===== config.mk =====
export PLATFORM = asap7
export DESIGN_NAME = alu_result_queue
export DESIGN_NICKNAME = d
export VERILOG_FILES = /design/src/rtl/alu_result_queue.sv
export SDC_FILE = /design/constraint.sdc
export NUM_CORES = 1
export LEC_CHECK = 0
export BUFFER_PORTS_ARGS = -buffer_cell BUFx4_ASAP7_75t_R
export CORE_ASPECT_RATIO = 1.4
export CORE_MARGIN = 1.5
export CORE_UTILIZATION = 50
export CORNER = TC
export DETAILED_ROUTE_END_ITERATION = 12
export GPL_ROUTABILITY_DRIVEN = 0
export PLACE_DENSITY_LB_ADDON = 0.2
export SLEW_MARGIN = 10
export SYNTH_ARGS = -nofsm -noshare
export SYNTH_HDL_FRONTEND = slang
export SYNTH_SLANG_ARGS = --single-unit

===== constraint.sdc =====
# times in ps, capacitances in fF
create_clock -name clk -period 252 [get_ports clk]
set_input_delay 25.2 -clock clk [delete_from_list [all_inputs] [get_ports clk]]
set_output_delay 25.2 -clock clk [all_outputs]
set_load 2 [all_outputs]

===== src/rtl/alu_result_queue.sv =====
// ---------------------------------------------------------------------------
// alu_result_queue
//
// Downstream stage of the 5-bit ALU. Every ALU result is captured together
// with its opcode and its overflow/illegal flags into a DEPTH-entry FIFO.
// Entries are handed to a consumer that may stall. Three saturating event
// counters track overflow results, illegal results and dropped inputs.
//
// Handshake: a transfer happens on a rising edge when valid and ready are
// both 1 in that cycle. The producer side pushes on in_valid && in_ready.
// The consumer side pops on out_valid && out_ready. in_ready depends only on
// queue state (!full), so it is never a function of in_valid. out_valid and
// out_* come only from registered state (!empty and the head entry). There
// is no combinational path from any input to any output. Data on out_* holds
// stable while out_valid && !out_ready.
//
// Parameters
//   DEPTH  FIFO entries. Must be a power of two, >= 2.
//   CNT_W  width of each saturating event counter.
//
// Ports
//   clk, rst                   clock, synchronous active-high reset
//   in_valid / in_ready        producer handshake
//   in_opcode, in_result,
//   in_overflow, in_illegal    ALU output bundle
//   out_valid / out_ready      consumer handshake
//   out_opcode, out_result,
//   out_overflow, out_illegal  head entry
//   count                      entries held, 0..DEPTH
//   ovf_cnt, ill_cnt           accepted entries carrying each flag
//   drop_cnt                   cycles in which in_valid met a full queue
//   clr_cnt                    synchronous clear of the three counters
// ---------------------------------------------------------------------------
module alu_result_queue #(
    parameter int DEPTH = 4,
    parameter int CNT_W = 8
) (
    input  logic                       clk,
    input  logic                       rst,
    input  logic                       in_valid,
    output logic                       in_ready,
    input  logic [1:0]                 in_opcode,
    input  logic [4:0]                 in_result,
    input  logic                       in_overflow,
    input  logic                       in_illegal,
    output logic                       out_valid,
    input  logic                       out_ready,
    output logic [1:0]                 out_opcode,
    output logic [4:0]                 out_result,
    output logic                       out_overflow,
    output logic                       out_illegal,
    output logic [$clog2(DEPTH):0]     count,
    output logic [CNT_W-1:0]           ovf_cnt,
    output logic [CNT_W-1:0]           ill_cnt,
    output logic [CNT_W-1:0]           drop_cnt,
    input  logic                       clr_cnt
);

    localparam int AW = $clog2(DEPTH);
    localparam int CW = AW + 1;

    // Entry layout: {opcode[8:7], illegal[6], overflow[5], result[4:0]}
    logic [8:0]    mem [DEPTH];
    logic [AW-1:0] wr_ptr;
    logic [AW-1:0] rd_ptr;
    logic [CW-1:0] count_q;
    logic          full;
    logic          empty;
    logic          push;
    logic          pop;
    logic          drop;
    logic [8:0]    head;

    function automatic logic [CNT_W-1:0] sat_inc(input logic [CNT_W-1:0] v,
                                                 input logic            ev);
        if (ev && (v != {CNT_W{1'b1}})) begin
            return v + CNT_W'(1);
        end
        return v;
    endfunction

    assign full  = (count_q == CW'(DEPTH));
    assign empty = (count_q == '0);

    // in_ready stays low while full even if a pop happens the same cycle.
    assign in_ready  = !full;
    assign out_valid = !empty;

    assign push = in_valid && !full;
    assign pop  = out_ready && !empty;
    assign drop = in_valid && full;

    // Storage needs no reset: entries are only observed through out_valid.
    always_ff @(posedge clk) begin
        if (push) begin
            mem[wr_ptr] <= {in_opcode, in_illegal, in_overflow, in_result};
        end
    end

    // DEPTH is a power of two, so the pointers wrap by natural overflow.
    always_ff @(posedge clk) begin
        if (rst) begin
            wr_ptr  <= '0;
            rd_ptr  <= '0;
            count_q <= '0;
        end else begin
            if (push) begin
                wr_ptr <= wr_ptr + AW'(1);
            end
            if (pop) begin
                rd_ptr <= rd_ptr + AW'(1);
            end
            case ({push, pop})
                2'b10:   count_q <= count_q + CW'(1);
                2'b01:   count_q <= count_q - CW'(1);
                default: count_q <= count_q;
            endcase
        end
    end

    // Clear has priority over a same-cycle event: the event is lost.
    always_ff @(posedge clk) begin
        if (rst || clr_cnt) begin
            ovf_cnt  <= '0;
            ill_cnt  <= '0;
            drop_cnt <= '0;
        end else begin
            ovf_cnt  <= sat_inc(ovf_cnt,  push && in_overflow);
            ill_cnt  <= sat_inc(ill_cnt,  push && in_illegal);
            drop_cnt <= sat_inc(drop_cnt, drop);
        end
    end

    assign head         = mem[rd_ptr];
    assign out_opcode   = head[8:7];
    assign out_illegal  = head[6];
    assign out_overflow = head[5];
    assign out_result   = head[4:0];
    assign count        = count_q;

endmodule

# Yosys cells after proc, flatten, opt, wreduce, memory -nomap -nowiden
# Memories as Yosys holds them, arrays and structs flattened. A register that Yosys moved wholly into a read port is not among the register bits.
# Index checks and enable logic that the tools add are counted.
# W data, S select, Z words.
# totals
out_inout_bits,38
input_bits,14
romBits,0
word_cells,47
ram_bits,36
mem_count,1
latchBits,0
regBits,31
# memory_table
name,depth,width,rd,rd_clocked_by_memory_dff,wr,line_no,text
mem,4,9,1,1,1,63,logic [8:0] mem [DEPTH];
# op_classes
order_cmp,0
eq_ne,6
n_addsub,7
shift,0
n_reduce_logical,13
muxes,14
mul,0
n_div,0
bitwise_logic,0
# ops
operator,n
$add A8 B1 Y8 const B,3
$mux W8,3
$ne A8 B8 Y1 const B,3
$logic_and A1 B1 Y1,8
$mux W1,8
$pmux W3 S2,1
$add A2 B1 Y2 const B,2
$mux W2,2
$add A3 B1 Y3 const B,1
$eq A3 B3 Y1 const B,1
$logic_not A3 Y1,1
$sub A3 B1 Y3 const B,1
$eq A2 B1 Y1 const B,1
$eq A2 B2 Y1 const B,1
$logic_not A1 Y1,2
$reduce_bool A2 Y1,1
$logic_or A1 B1 Y1,1

# Logic depth before layout (Yosys ltp)
# Gate-level depths: netlist (run 1).
# depth
word_depth,7
ltp_mapped,6
ltp_nobuf,4

# Least setup slack after synthesis (run 1)
# Ideal clock, no wire load.
# synth_timing
kind,reg-to-reg
startpoint,register drop_cnt[0]
endpoint,register drop_cnt[6]
t_required_ps,245.2
slack_ps,1.9
arrival_time_ps,243.3
setup_time_ps,6.8
n_path_buf,1
period_less_slack_ps,250.1
path_stages_with_launch,6
path_cell_list,DFFHQNx1 -> OR3x1 -> OR5x1 -> BUFx6f -> OR3x1 -> OA211x2
# synth_via
elab_chain_cells,4
word_cells_on_any_way,6
classes_between,add/sub: 1; eq/ne: 1; mux: 3; reduce/logical: 1
# synth_rtl
element,line_no,text
start: declaration,55,"output logic [CNT_W-1:0] drop_cnt,"
start signal: assignment,130,"drop_cnt <= sat_inc(drop_cnt, drop);"
branches (longest 4 deep; another with $add A8 B1 Y8),n/a,
# Parallel ways; which one is timed is not known. The select of a mux whose other input is x is not followed.
# A chain may end at the register's enable or synchronous reset.

==> results of run 1 <==
[routing by layer]
| layer | vias to the layer above | share of wire | global-route usage |
|---|---|---|---|
| M1 | 1551 | - | - |
| M4 | 26 | 0.078 | 0.02875 |
| M5 | 0 | 0.026 | 0.02589 |
| M6 | 0 | 0 | 0 |
| M3 | 176 | 0.53 | 0.1598 |
| M7 | - | 0 | 0 |
| M2 | 2013 | 0.36 | 0.1425 |
[kinds of logic (layout without fill, tap and decap cells)]
logic type,Yosys count,count (layout),synth area share
flops,69,69,0.4089
xor+xnor,2,2,0.006519
compound gates,117,117,0.2436
buf+inv,87,171,0.09215
simple gates,134,134,0.2489
[cell type report]
class | count | share of cell area
Multi-Input combinational cell | 253 | 0.4065
Sequential cell | 69 | 0.3302
Timing Repair Buffer | 90 | 0.1483
Inverter | 65 | 0.04711
Tap cell | 86 | 0.04113
Clock buffer | 11 | 0.02033
Clock inverter | 5 | 0.006456
[worst register-to-register path, delay by kind of cell (launching register included)]
family / cells / stage delay [ps]
DFF: 1 / 57
buffers and inverters: 1 / 31
and+or+nand+nor: 3 / 129
AOI/OAI and AO/OA: 1 / 14
[layout by cell type, fill, tap and decap left out, types with 5 or more instances in the layout]
cell type / n
DFFHQNx1: 68
INVx1: 64
AO21x1: 52
BUFx4: 51
AND3x1: 34
NAND2x1: 26
OA21x2: 22
BUFx3: 21
OR3x1: 18
OA211x2: 17
AOI21x1: 17
OR4x1: 15
NOR2x1: 12
BUFx2: 12
BUFx4f: 10
AND2x2: 8
OR2x2: 6
OAI21x1: 6
INVx3: 5
OR5x1: 5
BUFx6f: 5
[registers in the layout, indices dropped and copies added, names as in the netlist, named ones only]
| name | flops |
|---|---|
| ovf_cnt | 8 |
| count | 3 |
| rd_ptr | 2 |
| mem | 36 |
| wr_ptr | 2 |
| drop_cnt | 8 |
| ill_cnt | 8 |
[power groups by stage]
stage	combinational [mW]	sequential, mW	clock (mW)
floorplan	0.156	0.438	0
global placement	0.195	0.441	0
detailed placement	0.197	0.442	0
CTS	0.203	0.427	0.220
global route	0.220	0.431	0.230
finish	0.210	0.428	0.219
[what timing repair did]
| action | 4_1_cts | 5_1_grt |
|---|---|---|
| hold buffers | 12 | 0 |
| gates resized for setup | 3 | 23 |
| pin swaps | 0 | 3 |
| setup endpoints to repair | 10 | 11 |
| setup buffers | 1 | 3 |
| cloned | 0 | 5 |
| hold endpoints to repair | 11 | 0 |
[through the flow]
step                      power (mW)    util  hold slack [ps]
after floorplan               0.5942       -            33.40
after global placement        0.6364  0.5865            51.26
after detailed placement      0.6387  0.5865            51.20
after CTS                     0.8505  0.6140            7.019
after global routing          0.8805  0.6275            6.140
final                         0.8567  0.6275            8.952
[path summary, 6_finish.rpt]
kind / endpoint / slack [ps]
worst max-delay path: out_opcode[1] / -36
worst min-delay path: mem[0][3] / 9
worst max register to register: drop_cnt[5] / 10
worst min register to register: ill_cnt[7] / 62
==> results.cfg, run 1 <==
[power]
combPwrFrac = 0.245
swShare = 0.2805
clkPwrFrac = 0.255
p_seq_frac = 0.499
internal_power_mw = 0.6163
total_leakage_power_nw = 58.28
power_density_mw_per_mm2 = 14050
switchingPower_mw = 0.2403
vdd_ir_drop_max_mv = 5.543

[clock_network]
cts_tree = built
cts_made_buffers = 9
cts.sinks = 69
cts_max_path_buffers = 2
clockRootBuffer = BUFx4
ctsHtreeMaxLevel = 3
clk_latency_ps = 63
clkTransAtPathRegs_ps = 25

[layout]
final_cell_area_um2 = 60.97
layout-drive-gt1-share = 0.3387
seq_area_um2 = 20.14
multi_input_area_um2 = 24.79
nFillCells = 561
fin_cells = 579
syn2layout_area_growth_pct = 23.91
fin_nets = 502
diodes = 0

[timing]
layout_setup_ws_ps = -35.82
post-route-min-period_ps = 287.8
rsz0062_at_grt = yes
maxSlewHeadroom = 0.7295
setup_viol = 9
timing.final.crit_share = 1.142
fin_tns_setup_ps = -308.4
fin_skew_ps = 3.994
fmax_mhz = 3474
worst_pin_slew_ps = 86.55
final_hold_viol_count = 0
drv_slew = 0

[floorplan]
start_util = 0.5064
ios = 52
row_count = 43
coreArea_um2 = 97.18
dieHeight_um = 14.74
die_w_um = 11.38
die-area_um2 = 167.8

[run]
cap_violations = 0

[run_status]
status = finished with violations
violations = negative setup slack

[drt]
wl_m4_um = 80
dr.pass1.iters = 4
drc_errors = 0
avgViaCountPerCell = 6.504
drt-initial-drc-count = 99
vias = 3766
wl_m3_um = 547
m2_length_um = 369
routedWlPerCell_um = 1.769
drt_wl_total_mm = 1.024
drtAntennaViolNets = 0

[setup_path]
reg2regPathDepth = 5
critical_path_class = flop to output port
critical-path-max-stage-delay_ps = 81
path_delay_family = flip-flops
crit_cells = 5
crit_path_cell_trace = BUFx6f -> NAND2x2 -> OA211x2 -> AO21x1 -> BUFx4f
start_kind = flop
r2r_start = drop_cnt[0]
critPathArrivalTime_ps = 263
cp_max_fo = 6
cp_slowest_cell = DFFHQNx2
cp.buffers_inverters = 2
cp_data_required_time_ps = 227
cp-end-kind = output port

[placement]
pre_cts_slack_ps = 8.255
placed_area_um2 = 56.99
hpwlAfterDp_um = 756.6
dp.cells = 542
io_buffers = 51

[grt]
grt_util_all_layers = 0.07371
grt_pass1_vias = 3545
gr-total-overflow = 0
grt_start_max_net_pins = 37
grt_pass1_wl_mm = 1.586

[yosys]
syn-num-nets = 423
ys_ff_latch = 69
syn_avg_cell_area_um2 = 0.1203
synth_area_um2 = 49.21
synth_largest_area_cell = DFFHQNx1
ys.flop_type = DFFHQNx1
yosysWarnings = 1
postSynthCellCount = 409
yosys.cell_count.top_type = DFFHQNx1
synthTopCellsByCount = 69 x DFFHQNx1, 64 x INVx1, 52 x AO21x1
async_flop_share = 0
synth.area.top_cells = DFFHQNx1 41%, AO21x1 9.2%, AND3x1 6.2%
ys_types = 23
ys_seq_area_frac = 0.4089
netlist.area_leader.share = 0.4089

[worst_hold_path]
hold_depth = 3
min_path_type = input port to flop
hp-start = in_result[3]
Power figures use the tool's default switching activity.
==> run 2: changes to the inputs <==
--- a/config.mk
+++ b/config.mk
@@ -10,9 +10,12 @@
 export CORE_MARGIN = 1.5
 export CORE_UTILIZATION = 50
 export CORNER = TC
+export CTS_BUF_LIST = BUFx2_ASAP7_75t_R
 export DETAILED_ROUTE_END_ITERATION = 12
 export GPL_ROUTABILITY_DRIVEN = 0
+export MAX_ROUTING_LAYER = M5
 export PLACE_DENSITY_LB_ADDON = 0.2
+export SETUP_SLACK_MARGIN = 10.0
 export SLEW_MARGIN = 10
 export SYNTH_ARGS = -nofsm -noshare
 export SYNTH_HDL_FRONTEND = slang
==> run 2 against run 1 <==
Net effect: the run still ends with negative setup slack unresolved; sequential share of layout area fell by 0.85 points; non-clock buffer count rose by 17; clock skew rose by 2.7 ps; cell count rose by 2.9%; sequential cell count did not move; maximum frequency fell by 1.2%; sequential power barely moved; worst setup slack got worse by 3.5 ps; largest power group unchanged; highest routed layer unchanged.
==> results.cfg, run 2 (synthesis results as in run 1) <==
[layout]
largest_reg_flops = 36
diodes = 0
layout-drive-gt1-share = 0.3725
fin_util = 0.6444
largest_register = mem
final_cell_mix = 67 x DFFHQNx1, 61 x INVx1, 52 x AO21x1
final_common_cell = DFFHQNx1
fin_nets = 519
syn2layout_area_growth_pct = 27.26

[drt]
drc_errors = 0
m2_length_um = 389
vias = 3832
routedWlPerCell_um = 1.790
avgViaCountPerCell = 6.430
drt_wl_total_mm = 1.067
drt-initial-drc-count = 88
wl_m4_um = 68
dr.pass1.iters = 4
drtAntennaViolNets = 0
wl_m3_um = 576

[floorplan]
dieHeight_um = 14.74
coreArea_um2 = 97.18
start_util = 0.5064
ios = 52
die-area_um2 = 167.8
die_w_um = 11.38
row_count = 43

[grt]
grt_util_all_layers = 0.1004
grt_start_max_net_pins = 37
grt_pass1_wl_mm = 1.653
grt_pass1_vias = 3626
gr-total-overflow = 0

[clock_network]
cts.sinks = 69
cts_max_path_buffers = 2
clkTransAtPathRegs_ps = 36
ctsHtreeMaxLevel = 3
cts_made_buffers = 9
clk_latency_ps = 65
cts_tree = built
clockRootBuffer = BUFx2

[power]
total_leakage_power_nw = 61.68
vdd_ir_drop_max_mv = 4.605
power_density_mw_per_mm2 = 12900

[timing]
final_hold_viol_count = 0
whs_ps = 5.478
fmax_mhz = 3433
timing.final.crit_share = 1.156
maxSlewHeadroom = 0.6672
layout_setup_ws_ps = -39.33
drv_slew = 0
setup_viol = 9
fin_skew_ps = 6.659
rsz0062_at_grt = yes
post-route-min-period_ps = 291.3
worst_pin_slew_ps = 106.5

[worst_hold_path]
min_path_type = input port to flop

[setup_path]
cp-end-kind = output port
critPathArrivalTime_ps = 266
critical_path_class = flop to output port
start_kind = flop
cp_max_fo = 6
cp_data_required_time_ps = 227

[placement]
io_buffers = 51
hpwlAfterDp_um = 758.3

[run_status]
status = finished with violations
violations = negative setup slack

[run]
cap_violations = 0
-- run 2: cell types whose count changed in the layout (fill, tap and decap cells not counted), moves of 2 or more --
cell,delta
BUFx2,+16
BUFx4,-13
BUFx6f,+8
INVx2,+6
BUFx3,+4
INVx1,-3
INVx3,-3
BUFx4f,+2
INVx4,+2
NAND2x1,-2
NAND2x2,+2
-- run 2: cell type report --
type,instances,area [µm²]
Clock buffer,10,0.7290
Clock inverter,6,0.3645
Fill cell,543,34.55
Inverter,65,2.974
Multi-Input combinational cell,253,24.96
Sequential cell,69,20.15
Tap cell,86,2.508
Timing Repair Buffer,107,10.94
-- run 2: final timing paths --
check | from | end | slack, ps | cells past startpoint
max | flop | out_result[2] | -39 | 6
min | in_result[3] | mem[0][3] | 5 | 3
max reg2reg | count[0] | count[2] | 8 | 6
min reg2reg | drop_cnt[7] | drop_cnt[7] | 62 | 1
-- run 2: per-stage QoR --
step	worst slack, ps	instances	area, µm²	power (mW)	TNS, ps
2_1_floorplan	11.00	409	49.21	0.5942	0
3_3_place_gp	16.87	543	57.08	0.6360	0
3_5_place_dp	13.62	543	57.08	0.6380	0
4_1_cts	-42.08	575	59.81	0.7948	-351.7
5_1_grt	-53.33	596	62.62	0.8326	-465.0
6_report	-39.33	596	62.62	0.8079	-334.2
-- run 2: worst max-delay path: stages (launching register included) --
cell and delay, ps:
DFFHQNx2 67, BUFx6f 24, BUFx6f 21, NAND2x1 8
OA211x2 34, AO21x1 25, BUFx4f 20
-- run 2: repair_timing --
item | CTS | global route
setup buffers | 4 | 9
resized for setup | 14 | 35
endpoints found under the hold margin | 26 | 6
gates cloned | 0 | 6
hold buffers | 12 | 6
setup endpoints to repair | 12 | 30
pin swaps | 1 | 5
-- run 2: report_power, final --
group | internal (mW) | switching (mW)
sequential | 0.402 | 0.0244
clock | 0.0462 | 0.116
combinational | 0.123 | 0.0969
total | 0.571 | 0.237
-- run 2: routing by layer --
metal,part of all wire,global-route usage,vias up
M5,0.030,0.02663,0
M2,0.36,0.1548,2048
M4,0.064,0.02752,28
M7,0,-,-
M3,0.54,0.1647,171
M1,-,-,1585
M6,0,-,0
==> run 3: changes to the inputs <==
==> constraint.sdc (replaced) <==
# times in ps, capacitances in fF
create_clock -name clk -period 252 [get_ports clk]
set_input_delay 12.6 -clock clk [delete_from_list [all_inputs] [get_ports clk]]
set_output_delay 12.6 -clock clk [all_outputs]
set_load 2 [all_outputs]
==> run 3 against run 2 <==
Net effect: the run still ends with negative setup slack unresolved; design area is 0.72% lower; via count is 1.4% higher; sequential power hardly changed; combinational power is 2% lower; sequential cell count stayed put; largest cell class unchanged; largest power group unchanged; clock skew is 0.12 ps lower; worst setup slack better by 10 ps.
==> results.cfg, run 3 (synthesis results as in run 1) <==
[floorplan]
dieHeight_um = 14.74
die_w_um = 11.38
row_count = 43
ios = 52
coreArea_um2 = 97.18
die-area_um2 = 167.8
start_util = 0.5064

[clock_network]
cts_max_path_buffers = 2
clk_latency_ps = 65
cts_made_buffers = 9
cts_tree = built
clockRootBuffer = BUFx2
clkTransAtPathRegs_ps = 37
cts.sinks = 69
ctsHtreeMaxLevel = 3

[run]
cap_violations = 0

[layout]
syn2layout_area_growth_pct = 26.34
layout-drive-gt1-share = 0.3730
nFillCells = 547
largest_reg_flops = 36
largest_register = mem
diodes = 0
final_cell_mix = 67 x DFFHQNx1, 61 x INVx1, 52 x AO21x1
final_common_cell = DFFHQNx1
fin_nets = 521

[timing]
whs_ps = 3.302
fin_skew_ps = 6.536
drv_slew = 0
post-route-min-period_ps = 281.2
fmax_mhz = 3556
layout_setup_ws_ps = -29.22
worst_pin_slew_ps = 97.93
final_hold_viol_count = 0
setup_viol = 9
timing.final.crit_share = 1.116
maxSlewHeadroom = 0.6940
rsz0062_at_grt = yes

[power]
power_density_mw_per_mm2 = 12940
total_leakage_power_nw = 60.01
p_total_mw = 0.8045
vdd_ir_drop_max_mv = 4.570

[grt]
gr-total-overflow = 0
grt_pass1_vias = 3675
grt_pass1_wl_mm = 1.671
grt_util_all_layers = 0.1015
grt_start_max_net_pins = 37

[drt]
routedWlPerCell_um = 1.803
drt_wl_total_mm = 1.078
drtAntennaViolNets = 0
vias = 3886
m2_length_um = 388
drc_errors = 0
avgViaCountPerCell = 6.498
wl_m3_um = 582
wl_m4_um = 70
dr.pass1.iters = 2
drt-initial-drc-count = 74

[run_status]
status = finished with violations
violations = negative setup slack

[placement]
hpwlAfterDp_um = 758.3
io_buffers = 51

[setup_path]
cp_data_required_time_ps = 239
critical_path_class = flop to output port
cp_max_fo = 6
start_kind = flop
cp-end-kind = output port
critPathArrivalTime_ps = 269

[worst_hold_path]
min_path_type = input port to flop
==> run 3: cell types whose count changed in the layout (fill, tap and decap cells not counted) <==
cell | before | now
AND2x2 | 7 | 9
BUFx3 | 25 | 18
BUFx6f | 13 | 8
INVx4 | 2 | 1
INVx3 | 2 | 1
INVx2 | 6 | 8
NAND2x1 | 24 | 25
BUFx2 | 28 | 39
NAND2x2 | 3 | 2
BUFx4 | 38 | 41
AND2x4 | 2 | 0
==> run 3: timing repair <==
action,4_1_cts,5_1_grt
cloned,0,6
hold endpoints to repair,45,9
hold buffers,24,5
pin swaps,0,6
endpoints found under the setup margin,11,23
gates resized for setup,5,30
setup buffers,2,2
==> run 3: area by class of cell <==
| cell class | count | area, µm² | share of cell area |
|---|---|---|---|
| multi-input cells | 253 | 24.79 | 0.3987 |
| flip-flops and latches | 69 | 20.15 | 0.3241 |
| repair buffers | 109 | 10.70 | 0.1721 |
| inverters | 65 | 2.931 | 0.04714 |
| well taps | 86 | 2.508 | 0.04034 |
| clock buffers | 10 | 0.7290 | 0.01173 |
| clock inverters | 6 | 0.3645 | 0.005863 |
==> run 3: path summary, 6_finish.rpt <==
check / from / to / slack [ps] / depth (start not counted)
max: flop / out_result[2] / -29 / 6
min: rst / wr_ptr[0] / 3 / 4
max reg2reg: count[1] / mem[2][1] / 14 / 5
min reg2reg: drop_cnt[7] / drop_cnt[7] / 62 / 1
==> run 3: stage by stage <==
step	cell area (µm²)	cells	setup WS, ps	util	setup TNS (ps)
floorplan	49.21	409	11.00	-	0
global placement	57.08	543	16.87	0.5874	0
detailed placement	57.08	543	13.62	0.5874	0
CTS	60.35	585	-29.48	0.6210	-238.3
global route	62.17	598	-40.73	0.6398	-346.9
finish	62.17	598	-29.22	0.6398	-241.3
==> run 3: where the power goes <==
group / leakage, nW / switching, mW / total [mW] / internal (mW)
registers: 15.6 / 0.0242 / 0.426 / 0.402
clock network: 1.01 / 0.116 / 0.163 / 0.0462
logic: 43.4 / 0.0961 / 0.216 / 0.120
==> run 3: worst max-delay path, cell delays in order (launching register included) <==
cell      delay (ps)
DFFHQNx2          68
BUFx6f            24
BUFx6f            21
NAND2x1            8
OA211x2           35
AO21x1            25
BUFx4f            20
==> run 3: routing by layer <==
metal,share of wire,vias to the layer above,GRT usage
M1,-,1589,-
M2,0.36,2074,0.1568
M3,0.54,192,0.1663
M4,0.065,31,0.02752
M5,0.033,0,0.02713
M6,0,0,-
M7,0,-,-
